**config.mk**
```make
export PLATFORM = ihp-sg13g2
export DESIGN_NAME = uart_tx_frame
export DESIGN_NICKNAME = d
export VERILOG_FILES = /design/src/rtl/uart_pkg.sv /design/src/rtl/uart_tx_fifo.sv /design/src/rtl/uart_tx_frame.sv
export SDC_FILE = /design/constraint.sdc
export NUM_CORES = 1
export LEC_CHECK = 0
export BUFFER_PORTS_ARGS = -buffer_cell sg13g2_buf_2
export CORE_ASPECT_RATIO = 1.1
export CORE_MARGIN = 20
export CORE_UTILIZATION = 55
export DETAILED_ROUTE_END_ITERATION = 7
export GPL_TIMING_DRIVEN = 0
export MAX_ROUTING_LAYER = Metal4
export PLACE_DENSITY = 0.78
export SYNTH_ARGS = -nofsm -noshare
export SYNTH_HDL_FRONTEND = slang
export SYNTH_SLANG_ARGS = --single-unit
```
**constraint.sdc**
```tcl
create_clock -name i_CLK -period 1.58 [get_ports i_CLK]
set_clock_uncertainty 0.15 [all_clocks]
set_input_delay 0.079 -clock i_CLK [delete_from_list [all_inputs] [get_ports i_CLK]]
set_output_delay 0.079 -clock i_CLK [all_outputs]
set_load 0.02 [all_outputs]
```
**src/rtl/uart_pkg.sv**
```systemverilog
// uart_pkg
// Definitions shared by the UART transmitter and receiver.
//   PAR_NONE / PAR_ODD / PAR_EVEN : parity mode selectors
//   uart_state_e                  : one-hot frame state encoding
package uart_pkg;

  localparam int PAR_NONE = 0;
  localparam int PAR_ODD  = 1;
  localparam int PAR_EVEN = 2;

  typedef enum logic [4:0] {
    ST_IDLE   = 5'b00001,
    ST_START  = 5'b00010,
    ST_DATA   = 5'b00100,
    ST_PARITY = 5'b01000,
    ST_STOP   = 5'b10000
  } uart_state_e;

endpackage

```
**src/rtl/uart_tx_fifo.sv**
```systemverilog
// uart_tx_fifo
// Synchronous word FIFO feeding the UART transmit shifter. The read port
// shows the head word combinationally so it can be loaded on the pop edge.
//   i_CLK, i_RESET_n : clock, async active-low reset (clears pointers/count)
//   push, wr_data    : write request; ignored while full
//   pop, rd_data     : read request; ignored while empty; rd_data = head word
//   full, empty      : status
//   count            : number of words stored
module uart_tx_fifo #(
  parameter int DATA_BITS  = 8,
  parameter int FIFO_DEPTH = 4
) (
  input  logic                          i_CLK,
  input  logic                          i_RESET_n,
  input  logic                          push,
  input  logic [DATA_BITS-1:0]          wr_data,
  input  logic                          pop,
  output logic [DATA_BITS-1:0]          rd_data,
  output logic                          full,
  output logic                          empty,
  output logic [$clog2(FIFO_DEPTH):0]   count
);

  localparam int AW = $clog2(FIFO_DEPTH);
  localparam int CW = AW + 1;

  logic [DATA_BITS-1:0] mem [FIFO_DEPTH];
  logic [AW-1:0]        wr_ptr;
  logic [AW-1:0]        rd_ptr;
  logic                 do_push;
  logic                 do_pop;

  assign full    = (count == CW'(FIFO_DEPTH));
  assign empty   = (count == '0);
  // A write against a full FIFO is dropped even when a pop happens alongside.
  assign do_push = push & ~full;
  assign do_pop  = pop & ~empty;
  assign rd_data = mem[rd_ptr];

  always_ff @(posedge i_CLK or negedge i_RESET_n) begin
    if (!i_RESET_n) begin
      wr_ptr <= '0;
      rd_ptr <= '0;
      count  <= '0;
    end else begin
      if (do_push) wr_ptr <= wr_ptr + 1'b1;
      if (do_pop)  rd_ptr <= rd_ptr + 1'b1;
      case ({do_push, do_pop})
        2'b10:   count <= count + 1'b1;
        2'b01:   count <= count - 1'b1;
        default: count <= count;
      endcase
    end
  end

  always_ff @(posedge i_CLK) begin
    if (do_push) mem[wr_ptr] <= wr_data;
  end

endmodule

```
**src/rtl/uart_tx_frame.sv**
```systemverilog
// uart_tx_frame
// Buffered UART transmitter: words from an internal FIFO are sent as
// START, DATA_BITS data bits (LSB first), optional parity, STOP_BITS stops.
// Back-to-back frames follow each other with no idle gap.
//   i_CLK, i_RESET_n : clock, async active-low reset
//   i_TX_DV          : write strobe, accepted when o_READY=1
//   i_PARALLEL_DATA  : word to transmit
//   o_READY          : FIFO not full
//   o_FIFO_COUNT     : words buffered (not counting the word being shifted)
//   o_SERIAL_DATA    : registered serial line, idle high
//   o_TX_ACTIVE      : frame in progress
//   o_TX_DONE        : one-cycle pulse after each completed frame
//
// state     | meaning
// ST_IDLE   | line high, waiting for a buffered word
// ST_START  | start bit (line low)
// ST_DATA   | data bits, shifter[0] on the line
// ST_PARITY | parity bit captured at pop time
// ST_STOP   | STOP_BITS stop bits (line high), may chain into ST_START
module uart_tx_frame #(
  parameter int CYCLES_PER_BIT = 434,
  parameter int DATA_BITS      = 8,
  parameter int PARITY         = 0,
  parameter int STOP_BITS      = 1,
  parameter int FIFO_DEPTH     = 4
) (
  input  logic                        i_CLK,
  input  logic                        i_RESET_n,
  input  logic                        i_TX_DV,
  input  logic [DATA_BITS-1:0]        i_PARALLEL_DATA,
  output logic                        o_READY,
  output logic [$clog2(FIFO_DEPTH):0] o_FIFO_COUNT,
  output logic                        o_SERIAL_DATA,
  output logic                        o_TX_ACTIVE,
  output logic                        o_TX_DONE
);

  import uart_pkg::*;

  localparam logic [31:0] BAUD_LAST = 32'(CYCLES_PER_BIT - 1);
  localparam logic [3:0]  DATA_LAST = 4'(DATA_BITS - 1);
  localparam logic [3:0]  STOP_LAST = 4'(STOP_BITS - 1);

  uart_state_e          state_q, state_d;
  logic [31:0]          baud_q, baud_d;
  logic [3:0]           bit_q, bit_d;
  logic [DATA_BITS-1:0] shift_q, shift_d;
  logic                 par_q, par_d;
  logic                 line_d, done_d, active_d;
  logic                 bit_end;
  logic                 word_parity;
  logic                 fifo_pop, fifo_full, fifo_empty;
  logic [DATA_BITS-1:0] fifo_rd_data;

  uart_tx_fifo #(
    .DATA_BITS  (DATA_BITS),
    .FIFO_DEPTH (FIFO_DEPTH)
  ) u_fifo (
    .i_CLK     (i_CLK),
    .i_RESET_n (i_RESET_n),
    .push      (i_TX_DV),
    .wr_data   (i_PARALLEL_DATA),
    .pop       (fifo_pop),
    .rd_data   (fifo_rd_data),
    .full      (fifo_full),
    .empty     (fifo_empty),
    .count     (o_FIFO_COUNT)
  );

  assign o_READY = ~fifo_full;
  assign bit_end = (baud_q == BAUD_LAST);
  // Parity comes from the head word as it is popped, not from the shifter.
  assign word_parity = (PARITY == PAR_EVEN) ? ^fifo_rd_data : ~^fifo_rd_data;

  always_comb begin
    state_d  = state_q;
    baud_d   = bit_end ? '0 : baud_q + 32'd1;
    bit_d    = bit_q;
    shift_d  = shift_q;
    par_d    = par_q;
    fifo_pop = 1'b0;
    done_d   = 1'b0;
    case (state_q)
      ST_IDLE: begin
        baud_d = '0;
        if (!fifo_empty) begin
          fifo_pop = 1'b1;
          shift_d  = fifo_rd_data;
          par_d    = word_parity;
          bit_d    = '0;
          state_d  = ST_START;
        end
      end
      ST_START: begin
        if (bit_end) begin
          bit_d   = '0;
          state_d = ST_DATA;
        end
      end
      ST_DATA: begin
        if (bit_end) begin
          if (bit_q == DATA_LAST) begin
            bit_d   = '0;
            state_d = (PARITY != PAR_NONE) ? ST_PARITY : ST_STOP;
          end else begin
            bit_d   = bit_q + 4'd1;
            shift_d = shift_q >> 1;
          end
        end
      end
      ST_PARITY: begin
        if (bit_end) state_d = ST_STOP;
      end
      ST_STOP: begin
        if (bit_end) begin
          if (bit_q == STOP_LAST) begin
            done_d = 1'b1;
            if (!fifo_empty) begin
              fifo_pop = 1'b1;
              shift_d  = fifo_rd_data;
              par_d    = word_parity;
              bit_d    = '0;
              state_d  = ST_START;
            end else begin
              state_d = ST_IDLE;
            end
          end else begin
            bit_d = bit_q + 4'd1;
          end
        end
      end
      default: state_d = ST_IDLE;
    endcase

    // Line level is decoded from the next state so the output register
    // changes on the same edge as the state.
    case (state_d)
      ST_START:  line_d = 1'b0;
      ST_DATA:   line_d = shift_d[0];
      ST_PARITY: line_d = par_d;
      default:   line_d = 1'b1;
    endcase
    active_d = (state_d != ST_IDLE);
  end

  always_ff @(posedge i_CLK or negedge i_RESET_n) begin
    if (!i_RESET_n) begin
      state_q       <= ST_IDLE;
      baud_q        <= '0;
      bit_q         <= '0;
      shift_q       <= '0;
      par_q         <= 1'b0;
      o_SERIAL_DATA <= 1'b1;
      o_TX_ACTIVE   <= 1'b0;
      o_TX_DONE     <= 1'b0;
    end else begin
      state_q       <= state_d;
      baud_q        <= baud_d;
      bit_q         <= bit_d;
      shift_q       <= shift_d;
      par_q         <= par_d;
      o_SERIAL_DATA <= line_d;
      o_TX_ACTIVE   <= active_d;
      o_TX_DONE     <= done_d;
    end
  end

endmodule
```
==> impl_metrics.yaml, run 1 <==
die:
  fp.dieH_um: 171
  start_util_pct: 57.9
  tap_cells: 0
  die-area_mm2: 0.0272
  rows: 33
  die_w_um: 159
  core_mm2: 0.0148
  pin_count: 18
routing:
  via_per_inst: 6.24
  vias: 3559
  drt_iter0_drc: 251
  wl_um: 14100
  post-route-drc-count: 0
  wire_per_inst_um: 24.7
  ant_nets: 0
  drtPass1Iterations: 4
place:
  place_congestion: 0.581
  io_buffers: 16
  place_area_mm2: 0.00907
  hpwl_um: 9830
global_routing:
  first_global_vias: 3575
  grt_usage_pct: 9.85
  antenna_found_initial: 0
  grt_max_degree: 17
  grt_overflow_total: 0
  grt_pass1_wl_um: 22000
timing:
  drv_fanout: 1
  fmax_ghz: 0.639
  post-route-period-util_pct: 99.0
  worstMarginPinSlew_ns: 0.357
  grt_setup_unrepaired: "yes"
  slew_viol_final: 0
  setup_viol: 0
  finalHoldViolations: 0
  maxSlewHeadroom_pct: 85.7
  period_needed_ns: 1.56
worst_setup_path:
  path_class: "register to register"
  critPathRequiredTime_ns: 1.65
  r2r_cells: 9
  r2r_slack_ns: 0.02
  end_kind: "register"
  cp.arrival_ns: 1.64
  cp-start-kind: "register"
  cp-startpoint: "baud_q[3]"
  worstPathMaxFanout: 7
  r2r_start: "baud_q[3]"
  timing.rr.end: "o_SERIAL_DATA"
  endpoint: "o_SERIAL_DATA"
power_and_ir_drop:
  comb_power_share_pct: 30.5
  p_total_mw: 8.25
  pwr-share-clk_pct: 16.2
  seqPwrFrac_pct: 53.3
  peakVddDrop_v: 0.00896
  intPower_mw: 6.29
  swShare_pct: 23.8
  cellPowerDensity_mw_per_mm2: 815
  netSwitchingPower_mw: 1.96
  p_leak_nw: 365
final_layout:
  finalNetCount: 579
  antennaDiodeCount: 0
  final_cell_area_mm2: 0.0101
  layout_common_cells: "82 x dfrbpq_1, 53 x buf_1, 43 x nor2_1"
  layout-drive-gt1-share_pct: 17.9
  final_common_cell: "dfrbpq_1"
  nFillCells: 651
  areaGrowthSynthToFinish_pct: 18.2
clocking:
  htree_num_levels: 4
  path_clk_slew_ns: 0.04
  clock_latency_ns: 0.34
  cts_buffer_depth: 2
  numCtsBuffers: 17
  cts.sinks: 92
  cts_tree: "done"
  cts_root_buf: "buf_4"
synth:
  yosysSeqAreaShare_pct: 52.6
  syn_inst: 441
  synthFlopType: "dfrbpq_1"
  yosys_register_bits: 92
  syn_area_per_cell_um2: 19.4
  syn_area_mm2: 0.00857
  synthDistinctLibCells: 38
  yosysWarnings: 1
min_path:
  hp-class: "register to register"
outcome:
  status: "finished, violations left"
  violations: "fanout limit"
run:
  drv_cap: 0
## metal layers
layer / vias to the layer above / routed length (um) / GRT usage [%]
Metal1: 1812 / - / -
Metal2: 1659 / 7660 / 18.4
Metal3: 88 / 5920 / 10.6
Metal4: 0 / 510 / 0.274
Metal5: - / 0 / -
## how the worst min path moves through the flow
stage / endpoint / cells after the start / slack (ns) / from
2_1_floorplan: baud_q[0] / 0 / 0.03 / i_RESET_n
3_5_place_dp: par_q / 2 / 0.13 / par_q
6_report: par_q / 2 / 0.14 / par_q
5_1_grt: u_fifo.mem[2][6] / 3 / 0.14 / i_PARALLEL_DATA[6]
3_3_place_gp: par_q / 2 / 0.12 / par_q
4_1_cts: par_q / 2 / 0.14 / par_q
## cell type report
| type | count | area [um2] | area share [%] |
|---|---|---|---|
| Timing Repair Buffer | 81 | 816 | 8.07 |
| Inverter | 15 | 94.3 | 0.932 |
| Clock inverter | 4 | 21.8 | 0.215 |
| Buffer | 33 | 396 | 3.91 |
| Clock buffer | 17 | 392 | 3.87 |
| Sequential cell | 92 | 4530 | 44.7 |
| Multi-Input combinational cell | 296 | 3640 | 36.0 |
| Tie cell | 32 | 232 | 2.29 |
## stage by stage
stage               hold slack, ns  utilization [%]  worst slack [ns]  std cells  setup TNS (ns)
floorplan                   0.0260                -            0.0804        472               0
global placement             0.121             60.4           -0.0863        488          -0.904
detailed placement           0.128             61.4            -0.348        507          -10.78
CTS                          0.137             66.8           -0.0262        552         -0.0262
global route                 0.141             68.4           -0.0414        570          -0.431
finish                       0.142             68.4            0.0161        570               0
## power groups by stage
stage                     clock network, mW  registers [mW]  logic [mW]
final                                  1.34            4.40        2.51
after global routing                   1.44            4.45        2.73
after CTS                              1.36            4.41        2.39
after floorplan                           0            4.38        1.80
after detailed placement                  0            4.45        2.30
after global placement                    0            4.42        2.18
## cells by family (layout without fill, tap and decap cells)
logic type,after synthesis,in the layout,synth area share (%)
simple gates,169,169,17.9
flops,92,92,52.6
buf+inv,52,150,5.97
xor+xnor,47,47,7.96
mux,43,43,11.0
compound gates,37,37,4.53
other cells,1,32,0.0847
## worst max-delay path, stage by stage (launching register included)
cell	delay (ns)
dfrbpq_2	0.21
nor4_2	0.16
nand4_1	0.19
nor3_2	0.14
buf_2	0.13
buf_1	0.08
and2_1	0.10
buf_8	0.08
a22oi_1	0.07
a21o_1	0.13
## state kept, by name (all words and copies together) (netlist names)
signal	flops
bit_q	4
u_fifo.wr_ptr	2
o_TX_DONE	1
u_fifo.mem	32
u_fifo.rd_ptr	2
o_TX_ACTIVE	1
state_q	5
baud_q	32
par_q	1
o_SERIAL_DATA	1
u_fifo.count	3
shift_q	8
## cell usage after synthesis, types with 6 or more instances
library cell | n | area, um2
a21o_1 | 6 | 76.2
a22oi_1 | 8 | 86.8
and2_1 | 8 | 72.6
buf_1 | 18 | 131
buf_2 | 8 | 72.6
buf_8 | 6 | 142
dfrbpq_1 | 92 | 4510
inv_1 | 14 | 76.2
mux2_1 | 35 | 635
mux4_1 | 8 | 305
nand2_1 | 27 | 196
nand3_1 | 28 | 254
nand4_1 | 8 | 87.1
nor2_1 | 46 | 334
nor2b_1 | 7 | 63.5
nor3_1 | 9 | 81.6
nor4_1 | 10 | 109
o21ai_1 | 15 | 136
xnor2_1 | 29 | 421
xor2_1 | 18 | 261
## repair_timing
item                       in CTS  in global routing
gates resized for setup        20                 26
setup buffers                  16                 21
hold endpoints to repair       39                  0
pin swaps                       8                 15
hold buffers                   10                  0
setup endpoints to repair      68                 59
(Power assumes the default switching activity.)
==> run 2, diff against run 1 <==
- ABC_AREA: default -> 1
==> impl_metrics.yaml, run 2 <==
min_path:
  min_path_cells: 1
  hp-class: "register to register"
  worstHoldStart: "u_fifo.wr_ptr[0]"
  holdPathEnd: "u_fifo.wr_ptr[0]"
die:
  rows: 32
  start_util_pct: 58.1
  die-area_mm2: 0.0260
  tap_cells: 0
  die_w_um: 156
  core_mm2: 0.0139
  pin_count: 18
  fp.dieH_um: 167
timing:
  worst_slack_ns: -0.736
  slew_viol_final: 0
  maxSlewHeadroom_pct: 88.0
  fmax_ghz: 0.432
  finalHoldViolations: 0
  worstMarginPinSlew_ns: 0.301
  hold_ws_ns: 0.134
  period_needed_ns: 2.32
  drv_fanout: 1
  fin_tns_setup_ns: -12.78
  post-route-period-util_pct: 147
  setup_viol: 38
  grt_setup_unrepaired: "yes"
final_layout:
  reg_top3: "baud_q (32), u_fifo.mem (32), shift_q (8)"
  layout_common_cells: "91 x nand2_1, 88 x dfrbpq_1, 83 x buf_1"
  finalNetCount: 699
  final_cell_area_mm2: 0.0100
  layout-drive-gt1-share_pct: 17.3
  antennaDiodeCount: 0
  final_common_cell: "nand2_1"
  fin_util_pct: 71.7
  areaGrowthSynthToFinish_pct: 23.4
  stdcell_count: 701
worst_setup_path:
  r2r_cells: 15
  cp-start-kind: "register"
  end_kind: "register"
  critPathRequiredTime_ns: 1.64
  cp.arrival_ns: 2.38
  r2r_slack_ns: -0.74
  slowest_stage: "nand4_1"
  cp-startpoint: "baud_q[0]"
  timing.rr.end: "baud_q[25]"
  path_class: "register to register"
  worstPathMaxFanout: 3
  critPathMaxStageDelay_ns: 0.22
  worst-path-buf-inv: 4
  r2r_start: "baud_q[0]"
  crit_family: "simple AND/OR/NAND/NOR gates"
  path_cells: "nand2_2 > nor3_2 > nand4_1 > nor3_2 > nand4_1 > buf_1 > nor3_2 > nand4_1 > nor3_2 > nand4_1 > buf_2 > buf_1 > nor2_2 > buf_1 > nor3_2"
  crit_top_cell: "nor3_2"
routing:
  vias: 4223
  wire_per_inst_um: 22.3
  wl_metal2_um: 8250
  drtPass1Iterations: 4
  wl_um: 15700
  wl_metal3_um: 6480
  via_per_inst: 6.02
  drt_iter0_drc: 255
  routed-wl-metal4_um: 921
  post-route-drc-count: 0
  ant_nets: 0
clocking:
  cts_root_buf: "buf_4"
  cts_buffer_depth: 2
  path_clk_slew_ns: 0.04
  numCtsBuffers: 17
  cts_tree: "done"
  clock_latency_ns: 0.34
  htree_num_levels: 4
  cts.sinks: 92
synth:
  syn_area_mm2: 0.00810
  synthDistinctLibCells: 24
  yosysSeqAreaShare_pct: 55.6
  syn_inst: 535
  synth_commonest_cells: "99 x nand2_1, 92 x dfrbpq_1, 78 x inv_1"
  synth_area_leaders: "dfrbpq_1 56%, nand2_1 8.9%, o21ai_1 6.5%"
  synthFlopType: "dfrbpq_1"
  yosysTopAreaCellShare_pct: 55.6
  syn_area_per_cell_um2: 15.1
  yosysWarnings: 1
  synth.most_common_cell: "nand2_1"
  yosys_register_bits: 92
  synth_largest_area_cell: "dfrbpq_1"
place:
  preCtsSetupSlack_ns: -1.01
  placed_cells: 605
  io_buffers: 17
  hpwl_um: 10400
  place_congestion: 0.584
  place_area_mm2: 0.00866
global_routing:
  grt_overflow_total: 0
  grt_usage_pct: 11.4
  grt_pass1_wl_um: 25000
  antenna_found_initial: 0
  grt_max_degree: 17
  first_global_vias: 4207
power_and_ir_drop:
  p_total_mw: 6.37
  p_leak_nw: 306
  peakVddDrop_v: 0.00781
  cellPowerDensity_mw_per_mm2: 637
outcome:
  violations: "fanout limit, setup timing"
  status: "finished, violations left"
run:
  drv_cap: 0
==> run 2: how the worst max path moves through the flow <==
stage | to | depth (start not counted) | slack [ns]
after floorplan | baud_q[31] | 13 | -0.64
after global placement | baud_q[31] | 13 | -0.94
after detailed placement | baud_q[31] | 13 | -1.01
after CTS | baud_q[28] | 14 | -0.60
after global routing | baud_q[25] | 15 | -0.89
final | baud_q[25] | 15 | -0.74
==> run 2: logic make-up after synthesis <==
group,Yosys count,share of synthesized area (%)
other,1,0.0896
AOI/OAI and AO/OA,93,10.7
DFF,92,55.6
xor gates and xnor gates,13,2.33
buffers and inverters,94,6.67
and+or+nand+nor,242,24.6
==> run 2: cell type report <==
cell class / count / area (um2)
plain buffers: 13 / 96.2
clock buffers: 28 / 472
clock inverters: 4 / 21.8
fillers: 640 / 3940
inverters: 79 / 461
multi-input cells: 348 / 3270
flip-flops and latches: 92 / 4510
tie cells: 32 / 232
repair buffers: 105 / 931
==> run 2: metal layers <==
layer / up-vias / share of wire [%] / track usage, %
Metal1: 2102 / - / -
Metal2: 1972 / 53 / 21.3
Metal3: 149 / 41 / 12.2
Metal4: 0 / 5.9 / 0.295
Metal5: - / 0 / -
==> run 2: where the power goes <==
part / total, mW / switching (mW) / internal, mW
clock: 1.46 / 0.614 / 0.850
sequential: 3.88 / 0.158 / 3.72
combinational: 1.03 / 0.623 / 0.405
total: 6.37 / 1.39 / 4.97
==> run 2: worst reg2reg max path: cells and delay by family, from the launching register on <==
kind / cells / stage delay (ns)
flops: 1 / 0.20
simple gates: 11 / 1.39
buf+inv: 4 / 0.46
==> run 2: repair_timing <==
item,4_1_cts,5_1_grt
setup endpoints to repair,61,70
gates resized for setup,25,48
hold endpoints to repair,37,0
setup buffers,74,27
pin swaps,18,25
hold buffers,10,0
==> run 3, diff against run 2 <==
- BUFFER_PORTS_ARGS: -buffer_cell sg13g2_buf_2 -> default
- CORE_UTILIZATION: 55 -> 56
- DONT_BUFFER_PORTS: default -> 1
==> impl_metrics.yaml, run 3 (same netlist as run 2, synthesis figures left out) <==
routing:
  ant_nets: 0
  wl_um: 16400
  vias: 4249
  drtPass1Iterations: 7
  wl_metal2_um: 8500
  routed-wl-metal4_um: 1490
  wire_per_inst_um: 23.5
  via_per_inst: 6.08
  wl_metal3_um: 6430
  post-route-drc-count: 0
  drt_iter0_drc: 272
timing:
  hold_ws_ns: 0.134
  maxSlewHeadroom_pct: 88.4
  drv_fanout: 1
  fmax_ghz: 0.423
  worst_slack_ns: -0.783
  setup_viol: 40
  period_needed_ns: 2.36
  finalHoldViolations: 0
  post-route-period-util_pct: 150
  slew_viol_final: 0
  grt_setup_unrepaired: "yes"
  worstMarginPinSlew_ns: 0.290
  fin_tns_setup_ns: -13.46
worst_setup_path:
  end_kind: "register"
  cp-start-kind: "register"
  critPathMaxStageDelay_ns: 0.22
  worstPathMaxFanout: 3
  path_class: "register to register"
  cp.arrival_ns: 2.41
  path_cells: "nand2_2 > inv_1 > nand4_1 > buf_2 > nor3_2 > buf_1 > nand4_1 > nor3_2 > nand4_1 > buf_2 > nor3_2 > nand4_1 > buf_1 > inv_1 > and3_1 > nor2_1 > nor3_1"
  critPathRequiredTime_ns: 1.63
  crit_family: "simple AND/OR/NAND/NOR gates"
  worst-path-buf-inv: 6
  slowest_stage: "dfrbpq_1"
  crit_top_cell: "nand4_1"
die:
  pin_count: 18
  fp.dieH_um: 166
  tap_cells: 0
  die_w_um: 155
  core_mm2: 0.0138
  die-area_mm2: 0.0257
  start_util_pct: 58.6
  rows: 32
clocking:
  cts_tree: "done"
  cts_root_buf: "buf_4"
  numCtsBuffers: 17
  cts_buffer_depth: 2
  path_clk_slew_ns: 0.03
  htree_num_levels: 4
  cts.sinks: 92
  clock_latency_ns: 0.34
power_and_ir_drop:
  peakVddDrop_v: 0.00782
  p_leak_nw: 303
  cellPowerDensity_mw_per_mm2: 626
  p_total_mw: 6.36
final_layout:
  final_cell_area_mm2: 0.0102
  layout-drive-gt1-share_pct: 20.2
  layout_common_cells: "83 x nand2_1, 83 x buf_1, 82 x dfrbpq_1"
  finalNetCount: 697
  areaGrowthSynthToFinish_pct: 25.4
  nFillCells: 579
  antennaDiodeCount: 0
  reg_top3: "baud_q (32), u_fifo.mem (32), shift_q (8)"
min_path:
  hp-class: "input port to register"
outcome:
  status: "finished, violations left"
  violations: "fanout limit, setup timing"
place:
  place_area_mm2: 0.00844
  preCtsSetupSlack_ns: -1.09
  place_congestion: 0.594
  io_buffers: 0
  hpwl_um: 9900
global_routing:
  grt_overflow_total: 0
  grt_usage_pct: 11.2
  antenna_found_initial: 0
  grt_pass1_wl_um: 24100
  first_global_vias: 3929
  grt_max_degree: 61
run:
  drv_cap: 0
## run 3: area by class of cell
class | instances | area, um2 | share of cell area [%]
Buffer | 13 | 103 | 1.02
Clock buffer | 28 | 472 | 4.65
Clock inverter | 4 | 21.8 | 0.214
Inverter | 79 | 470 | 4.63
Multi-Input combinational cell | 348 | 3340 | 32.9
Sequential cell | 92 | 4530 | 44.6
Tie cell | 32 | 232 | 2.29
Timing Repair Buffer | 103 | 991 | 9.76
## run 3: what timing repair did
item,CTS,global route
setup buffers,55,70
cloned,0,0
setup endpoints to repair,69,66
hold buffers,10,0
endpoints found under the hold margin,97,0
resized for setup,29,87
pin swaps,19,20
## run 3: report_power, final
part / switching (mW) / total (mW) / internal, mW
registers: 0.189 / 3.91 / 3.73
clock network: 0.597 / 1.45 / 0.850
logic: 0.611 / 1.00 / 0.390
total: 1.40 / 6.36 / 4.96
## run 3: path summary, 6_finish.rpt
check,start,endpoint,slack [ns],depth (start not counted)
max in group asynchronous,i_RESET_n,baud_q[5],0.32,5
min,i_PARALLEL_DATA[7],u_fifo.mem[3][7],0.13,3
min in group asynchronous,i_RESET_n,par_q,0.38,3
max reg2reg,baud_q[4],baud_q[25],-0.78,17
max,baud_q[4],baud_q[25],-0.78,17
min reg2reg,u_fifo.mem[2][6],u_fifo.mem[2][6],0.14,2
## run 3: through the flow
stage | cells | utilization, %
after floorplan | 566 | -
after global placement | 566 | 60.4
after detailed placement | 579 | 61.1
after CTS | 667 | 69.1
after global routing | 699 | 73.5
final | 699 | 73.5
## run 3: layer usage
layer	track usage [%]	vias to the layer above	share of wire, %
Metal1	-	2102	-
Metal2	21.4	1936	52
Metal3	11.5	211	39
Metal4	0.629	0	9.1
Metal5	-	-	0
## run 3: worst register-to-register path, stage by stage (launching register included)
cell and delay [ns]:
dfrbpq_1 0.22, nand2_2 0.10, inv_1 0.05, nand4_1 0.11, buf_2 0.11, nor3_2 0.08, buf_1 0.10, nand4_1 0.16
nor3_2 0.14, nand4_1 0.14, buf_2 0.12, nor3_2 0.10, nand4_1 0.17, buf_1 0.14, inv_1 0.07, and3_1 0.13
nor2_1 0.04, nor3_1 0.10
